## config.mk

```make
export PLATFORM = asap7
export DESIGN_NAME = rob_complete
export DESIGN_NICKNAME = d
export VERILOG_FILES = /design/src/rtl/rob_complete.sv
export SDC_FILE = /design/constraint.sdc
export NUM_CORES = 2
export LEC_CHECK = 0
export ABC_AREA = 0
export BUFFER_PORTS_ARGS = -buffer_cell BUFx2_ASAP7_75t_R
export CORE_MARGIN = 1
export CORE_UTILIZATION = 68
export CORNER = BC
export DETAILED_ROUTE_END_ITERATION = 6
export HOLD_SLACK_MARGIN = 6.0
export PLACE_DENSITY_LB_ADDON = 0.3
export SYNTH_ARGS = -nofsm -noshare
export SYNTH_HDL_FRONTEND = slang
export SYNTH_SLANG_ARGS = --single-unit
export TNS_END_PERCENT = 100
```

## constraint.sdc

```tcl
# times in ps, capacitances in fF
create_clock -name i_clk -period 850 [get_ports i_clk]
set_input_delay 170 -clock i_clk [delete_from_list [all_inputs] [get_ports i_clk]]
set_output_delay 170 -clock i_clk [all_outputs]
set_load 5 [all_outputs]
```

## src/rtl/rob_complete.sv

```systemverilog
// Reorder buffer with three-port completion and dual in-order retire.
// Retire outputs are registered; head/tail wrap modulo DEPTH.
module rob_complete #(
  parameter int DEPTH  = 16,
  parameter int IDX_W  = 4,
  parameter int PREG_W = 6,
  parameter int AREG_W = 5,
  parameter int DATA_W = 32
) (
  input  logic                  i_clk,
  input  logic                  i_rst,
  input  logic                  i_alloc_valid,
  input  logic [AREG_W-1:0]     i_alloc_areg,
  input  logic [PREG_W-1:0]     i_alloc_preg,
  input  logic [PREG_W-1:0]     i_alloc_old_preg,
  input  logic                  i_alloc_regwrite,
  input  logic                  i_alloc_memwrite,
  output logic                  o_alloc_ready,
  output logic [IDX_W-1:0]      o_alloc_rob_num,
  input  logic [2:0]            i_cmp_valid,
  input  logic [3*IDX_W-1:0]    i_cmp_rob_num,
  input  logic [3*DATA_W-1:0]   i_cmp_result,
  output logic [1:0]            o_ret_valid,
  output logic [2*AREG_W-1:0]   o_ret_areg,
  output logic [2*PREG_W-1:0]   o_ret_preg,
  output logic [2*PREG_W-1:0]   o_ret_old_preg,
  output logic [1:0]            o_ret_regwrite,
  output logic [1:0]            o_ret_memwrite,
  output logic [2*DATA_W-1:0]   o_ret_data,
  output logic [IDX_W:0]        o_count
);

  typedef logic [IDX_W-1:0] idx_t;
  typedef logic [IDX_W:0]   cnt_t;

  typedef struct packed {
    logic              valid;
    logic              done;
    logic [AREG_W-1:0] areg;
    logic [PREG_W-1:0] preg;
    logic [PREG_W-1:0] old_preg;
    logic              regwrite;
    logic              memwrite;
    logic [DATA_W-1:0] data;
  } entry_t;

  entry_t rob_q [DEPTH];
  entry_t rob_d [DEPTH];

  idx_t head_q, head_d;
  idx_t tail_q, tail_d;
  cnt_t count_q, count_d;

  logic [1:0]          ret_valid_q, ret_valid_d;
  logic [2*AREG_W-1:0] ret_areg_q, ret_areg_d;
  logic [2*PREG_W-1:0] ret_preg_q, ret_preg_d;
  logic [2*PREG_W-1:0] ret_old_q, ret_old_d;
  logic [1:0]          ret_rw_q, ret_rw_d;
  logic [1:0]          ret_mw_q, ret_mw_d;
  logic [2*DATA_W-1:0] ret_data_q, ret_data_d;

  logic alloc_ready;
  logic alloc_fire;
  logic ret0;
  logic ret1;
  idx_t head1;
  idx_t cidx;

  assign alloc_ready = (count_q != cnt_t'(DEPTH));
  assign alloc_fire  = i_alloc_valid && alloc_ready;
  assign head1       = head_q + idx_t'(1);
  assign ret0        = rob_q[head_q].valid && rob_q[head_q].done;
  assign ret1        = ret0 && rob_q[head1].valid && rob_q[head1].done;

  always_comb begin
    rob_d       = rob_q;
    head_d      = head_q;
    tail_d      = tail_q;
    count_d     = count_q;
    ret_valid_d = '0;
    ret_areg_d  = '0;
    ret_preg_d  = '0;
    ret_old_d   = '0;
    ret_rw_d    = '0;
    ret_mw_d    = '0;
    ret_data_d  = '0;
    cidx        = '0;

    // Descending order lets the lowest FU win a shared target.
    for (int k = 2; k >= 0; k--) begin
      cidx = i_cmp_rob_num[k*IDX_W +: IDX_W];
      if (i_cmp_valid[k] && rob_q[cidx].valid &&
          !rob_q[cidx].done) begin
        rob_d[cidx].done = 1'b1;
        rob_d[cidx].data = i_cmp_result[k*DATA_W +: DATA_W];
      end
    end

    if (ret0) begin
      ret_valid_d[0]           = 1'b1;
      ret_areg_d[AREG_W-1:0]   = rob_q[head_q].areg;
      ret_preg_d[PREG_W-1:0]   = rob_q[head_q].preg;
      ret_old_d[PREG_W-1:0]    = rob_q[head_q].old_preg;
      ret_rw_d[0]              = rob_q[head_q].regwrite;
      ret_mw_d[0]              = rob_q[head_q].memwrite;
      ret_data_d[DATA_W-1:0]   = rob_q[head_q].data;
      rob_d[head_q].valid      = 1'b0;
      rob_d[head_q].done       = 1'b0;
    end

    if (ret1) begin
      ret_valid_d[1]                  = 1'b1;
      ret_areg_d[2*AREG_W-1:AREG_W]   = rob_q[head1].areg;
      ret_preg_d[2*PREG_W-1:PREG_W]   = rob_q[head1].preg;
      ret_old_d[2*PREG_W-1:PREG_W]    = rob_q[head1].old_preg;
      ret_rw_d[1]                     = rob_q[head1].regwrite;
      ret_mw_d[1]                     = rob_q[head1].memwrite;
      ret_data_d[2*DATA_W-1:DATA_W]   = rob_q[head1].data;
      rob_d[head1].valid              = 1'b0;
      rob_d[head1].done               = 1'b0;
    end

    // Tail never aliases a retiring head: that requires full, which blocks alloc.
    if (alloc_fire) begin
      rob_d[tail_q].valid    = 1'b1;
      rob_d[tail_q].done     = 1'b0;
      rob_d[tail_q].areg     = i_alloc_areg;
      rob_d[tail_q].preg     = i_alloc_preg;
      rob_d[tail_q].old_preg = i_alloc_old_preg;
      rob_d[tail_q].regwrite = i_alloc_regwrite;
      rob_d[tail_q].memwrite = i_alloc_memwrite;
      rob_d[tail_q].data     = '0;
    end

    head_d  = head_q + idx_t'(ret0) + idx_t'(ret1);
    tail_d  = tail_q + idx_t'(alloc_fire);
    count_d = count_q + cnt_t'(alloc_fire)
            - cnt_t'(ret0) - cnt_t'(ret1);
  end

  always_ff @(posedge i_clk) begin
    if (i_rst) begin
      for (int i = 0; i < DEPTH; i++) begin
        rob_q[i] <= '0;
      end
      head_q      <= '0;
      tail_q      <= '0;
      count_q     <= '0;
      ret_valid_q <= '0;
      ret_areg_q  <= '0;
      ret_preg_q  <= '0;
      ret_old_q   <= '0;
      ret_rw_q    <= '0;
      ret_mw_q    <= '0;
      ret_data_q  <= '0;
    end else begin
      rob_q       <= rob_d;
      head_q      <= head_d;
      tail_q      <= tail_d;
      count_q     <= count_d;
      ret_valid_q <= ret_valid_d;
      ret_areg_q  <= ret_areg_d;
      ret_preg_q  <= ret_preg_d;
      ret_old_q   <= ret_old_d;
      ret_rw_q    <= ret_rw_d;
      ret_mw_q    <= ret_mw_d;
      ret_data_q  <= ret_data_d;
    end
  end

  assign o_alloc_ready   = alloc_ready;
  assign o_alloc_rob_num = tail_q;
  assign o_count         = count_q;
  assign o_ret_valid     = ret_valid_q;
  assign o_ret_areg      = ret_areg_q;
  assign o_ret_preg      = ret_preg_q;
  assign o_ret_old_preg  = ret_old_q;
  assign o_ret_regwrite  = ret_rw_q;
  assign o_ret_memwrite  = ret_mw_q;
  assign o_ret_data      = ret_data_q;

endmodule

```

# == Yosys cells after proc, flatten, opt, wreduce, memory -nomap -nowiden ==
# Index checks and enable logic that the tools add are counted.
# classes
n_addsub,7
magnitude_cmp,12
n_eq_ne,1
mux,77
bitwise_logic,8
reduce_logical,21
# op_table
operator,count
bitwise mux 848 bit,18
2-to-1 mux 848 bit,6
demux 53 bit (select 4 bit),18
binary-select mux 53 bit (select 4 bit),5
2-to-1 mux 53 bit,13
2-to-1 mux 52 bit,6
2-to-1 mux 32 bit,4
2-to-1 mux 51 bit,1
2-to-1 mux 46 bit,1
2-to-1 mux 40 bit,1
2-to-1 mux 34 bit,1
2-to-1 mux 33 bit,1
>= comparator 5 bit (second input constant),6
< comparator 5 x 1 -> 1 bit (second input constant),6
inverter 4 -> 5 bit,6
logical AND 1 bit,16
adder 4 x 1 -> 4 bit,3
subtractor 5 x 1 -> 5 bit,2
adder 5 x 1 -> 5 bit,1
!= test 5 bit (second input constant),1
adder 4 x 1 -> 4 bit (second input constant),1
OR reduction 2 bit,2
logical NOT 1 bit,3
2-to-1 mux 1 bit,2
inverter 1 bit,2
# word_totals
register_bits,965
input_bits,133
output_inout_bits,114
wordCells,270

# == Depth between registers and ports, before layout ==
# depth
depth_word,29
depth_mapped,15
mapped_depth_nobuf,12

# == Least setup slack after synthesis ==
# Ideal clock, no wire load.
# synth_timing
path_kind,input -> register
startpoint,input i_cmp_rob_num[1]
endpoint,register rob_q[660] (netlist name)
setup_ps,15.2
arrival_ps,411.1
path_slack_ps,423.7
path_stages,12
path_buffers,4
path_cell_list,BUFx6f > BUFx4f > NAND2x1 > OA211x2 > OAI21x1 > AND4x2 > AO22x2 > BUFx4f > AND4x2 > BUFx2 > OR3x1 > OA211x2
# synth_via
elab_chain_len,22
word_cells_on_any_way,31
classes_between,2 x order compare; 24 x mux; 1 x bitwise; 4 x reduce/logical
# synth_lines
element,line,rtl
start: declaration,21,"input logic [3*IDX_W-1:0] i_cmp_rob_num,"
inverter 4 -> 5 bit (implied by the code) (*),--,
>= comparator 5 bit (implied by the code) (tied with other cells),95,rob_d[cidx].data = i_cmp_result[k*DATA_W +: DATA_W];
logical AND 1 bit (implied by the code) / 2-to-1 mux 53 bit (equally long branches),"95, 93",
2-to-1 mux 32 bit (implied by the code) / 2-to-1 mux 53 bit (equally long branches),"95, 93",
demux 53 bit (select 4 bit) (tied with other cells),95,
bitwise mux 848 bit / logical AND 1 bit (equally long branches),"95, 92",
2-to-1 mux 848 bit (*),92,if (i_cmp_valid[k] && rob_q[cidx].valid &&
bitwise mux 848 bit,107,rob_d[head_q].valid = 1'b0;
(+6 left out),--,
bitwise mux 848 bit,126,rob_d[tail_q].done = 1'b0;
bitwise mux 848 bit,127,rob_d[tail_q].areg = i_alloc_areg;
bitwise mux 848 bit,128,rob_d[tail_q].preg = i_alloc_preg;
bitwise mux 848 bit,129,rob_d[tail_q].old_preg = i_alloc_old_preg;
bitwise mux 848 bit,130,rob_d[tail_q].regwrite = i_alloc_regwrite;
bitwise mux 848 bit,131,rob_d[tail_q].memwrite = i_alloc_memwrite;
bitwise mux 848 bit,132,rob_d[tail_q].data = '0;
2-to-1 mux 848 bit (*),124,if (alloc_fire) begin
end signal: assignment,157,rob_q <= rob_d;
end: declaration,47,entry_t rob_q [DEPTH];
# Every way passes the cells marked *; elsewhere a longest branch is shown, timed or not. The select of a mux whose other input is x is not followed.
# A chain may end at the register's enable or synchronous reset.

# == Worst setup path in the final report ==
# layout_timing
startpoint,input i_cmp_rob_num[0]
endpoint,register rob_q[760] (netlist name)
# Same word-level chain as after synthesis.

==> reports/qor.yml <==
cts_hold_buf: 0
power_density_nw_per_um2: 3830
htreeDepth: 2
power.share.combinational_pct: 12.8
grt_usage_pct: 22.37
worstHoldPathType: "flip-flop to flip-flop"
placeableCoreArea_um2: 1411
final_cell_mix: "OA211x2 (1,316), AO21x1 (1,091), DFFHQNx1 (961), NAND2x1 (697), INVx1 (667)"
crit_path_end_kind: "flip-flop"
clkPwrFrac_pct: 38.2
ys.warnings.count: 1
synth_cell_types: 45
port-buffer-count: 246
tns_ps: 0
die_x_um: 39.66
clk_latency_ps: 91
p_leak_nw: 724.0
holdWs_ps: 44.01
io_pins: 247
layout_commonest_cell: "OA211x2"
synth_ff_type: "DFFHQNx1"
rrSetupSlack_ps: 275
netlist_instances: 8359
clk_pin_slew_ps: 16
fmax_mhz: 1706
clock-sinks: 965
n_fill_cell: 7334
timing.rr.end: "o_ret_data[50]"
num_antenna_cells: 0
hold_viol_final: 0
placed_cells: 8081
drive_above_1_share_pct: 37.77
final_area_um2: 953.9
min_period_ps: 586.3
cts_root_buf: "BUFx8"
drt-initial-drc-count: 3298
status: "complete, but fails checks"
syn_avg_cell_area_um2: 0.1154
reg2regPathDepth: 7
violations: "slew limit"
stdcell_count: 8176
slew-limit-headroom_pct: -8.325
ctsResizeCount: 0
area_growth_pct: -1.077
fin_worst_skew_ps: 15.46
internal_power_mw: 2.709
synth_nets: 8493
crit_type: "primary input to flip-flop"
numCtsBuffers: 51
ys_ff_latch: 965
start_util_pct: 68.36
dp_hpwl_um: 17490
drv_cap: 0
nNetsFinal: 7923
setup_ws_ps: 263.7
multi_input_area_um2: 582.2
wire_per_inst_um: 3.796
globalRouteOverflowTotal: 0
p_sw_share_pct: 25.83
seqPwrFrac_pct: 49.1
vias_per_cell: 10.32
cts_tree: "built"
pre_cts_ws_ps: 209.2
tightest_slew_ps: 346.6
syn_area_um2: 964.3
die_h_um: 39.66
dr.pass1.iters: 5
peakVddDrop_uv: 3569
drc: 0
required_ps: 921
grt_max_degree: 166
critPathMaxFanout: 29
cts_setup_buffers: 0
setup_viol: 0
critPathArrivalTime_ps: 657
drv_slew: 72
power_switching_mw: 0.9438
totalWireLength_um: 31040
hold_depth: 2
vias: 84380
rr_startpoint: "head_q[1]"
worstSetupStartpointType: "primary input"
rsz0062_at_grt: "no"
fin_crit_sh_pct: 68.97
clock_path_buffers: 3
grt_pass1_vias: 71810
floorplan.die_area_um2: 1573
place_area_um2: 929.7
gp_congestion: 0.6422
rows: 139
postRouteAntennaNets: 0
min-delay-start: "rob_q[41]"
seq_area_frac_synth_pct: 29.18
min_to: "rob_q[41]"
grt_first_pass_wirelength_um: 43490
regArea_um2: 281.5
synthArstFlopShare_pct: 0
==> registers in the layout (all words and copies together) (netlist names) <==
signal	cells
o_ret_old_preg	12
o_count	5
o_ret_valid	2
o_ret_regwrite	2
head_q	4
rob_q	848
o_ret_preg	12
o_ret_memwrite	2
o_ret_areg	10
o_alloc_rob_num	4
o_ret_data	64
==> critical path, stage by stage <==
cell	delay (ps)
BUFx2	28
INVx1	41
OA211x2	47
OA21x2	18
OR4x1	28
OR4x1	96
NAND3x1	147
OA22x2	39
OA211x2	20
==> cells in the mapped netlist, drive strengths merged, types with 5 or more instances <==
library cell	n	share of area (%)
AND2	450	4.1
AND3	217	2.0
AND4	94	1.0
AND5	12	0.24
AO21	1091	9.9
AO211	8	0.19
AO22	27	0.37
AO221	144	2.2
AO32	63	0.76
AOI21	86	1.0
AOI211	11	0.20
BUF	955	7.4
DFFHQN	965	29
INV	672	3.0
NAND2	703	6.4
NAND3	5	0.083
NOR2	331	3.0
NOR3	48	0.80
OA21	389	4.1
OA211	1316	16
OA22	29	0.44
OA221	5	0.12
OA31	38	0.86
OA33	5	0.076
OAI21	26	0.31
OAI22	5	0.076
OR2	249	2.3
OR3	366	3.3
OR4	36	0.38
XNOR2	9	0.15
==> power groups by stage <==
stage / logic, mW / registers [mW] / clock network (mW)
2_1_floorplan: 0.379 / 1.85 / 0
3_3_place_gp: 0.443 / 1.85 / 0
3_5_place_dp: 0.448 / 1.85 / 0
4_1_cts: 0.449 / 1.80 / 1.38
5_1_grt: 0.471 / 1.79 / 1.42
6_report: 0.466 / 1.79 / 1.40
==> worst max path at each step <==
stage	start	to	slack [ps]
2_1_floorplan	i_cmp_rob_num[1]	rob_q[660]	424
3_3_place_gp	i_cmp_rob_num[5]	rob_q[176]	217
3_5_place_dp	i_cmp_rob_num[5]	rob_q[180]	209
4_1_cts	head_q[1]	o_ret_data[50]	297
5_1_grt	head_q[1]	o_ret_data[50]	266
6_report	i_cmp_rob_num[0]	rob_q[760]	264
==> cells by family after synthesis <==
logic type / count (synthesis) / share of synthesized area, %
fa+ha+maj: 2 / 0.03478
compound gates: 3244 / 36.58
buf+inv: 1627 / 10.49
xor+xnor: 9 / 0.1497
flops: 965 / 29.18
simple gates: 2512 / 23.56
==> metal layers <==
layer  share of wire, %  track usage (%)  up-vias  wire [um]
M7                0.077           0.1478        -         24
M6                 0.74           0.5185       20        229
M5                  4.8            6.137      199       1499
M4                   23            11.90     1563       7027
M3                   45            43.03    11081      13860
M2                   27            48.68    43118       8399
M1                    -                -    28399          -
==> per-stage QoR <==
| stage | util [%] | total power, mW |
|---|---|---|
| after global routing | 67.63 | 3.685 |
| after CTS | 67.56 | 3.622 |
| after floorplan | - | 2.226 |
| final | 67.63 | 3.654 |
| after global placement | 65.91 | 2.295 |
| after detailed placement | 65.91 | 2.300 |
==> cell type report <==
type | instances | share of cell area (%)
inverter | 672 | 3.094
sequential | 965 | 29.51
clock inverter | 10 | 0.1162
tap | 348 | 1.064
clock buffer | 82 | 2.316
multi-input combinational | 5767 | 61.03
timing repair buffer | 332 | 2.871
No activity file was read; power rests on OpenSTA's default activity.
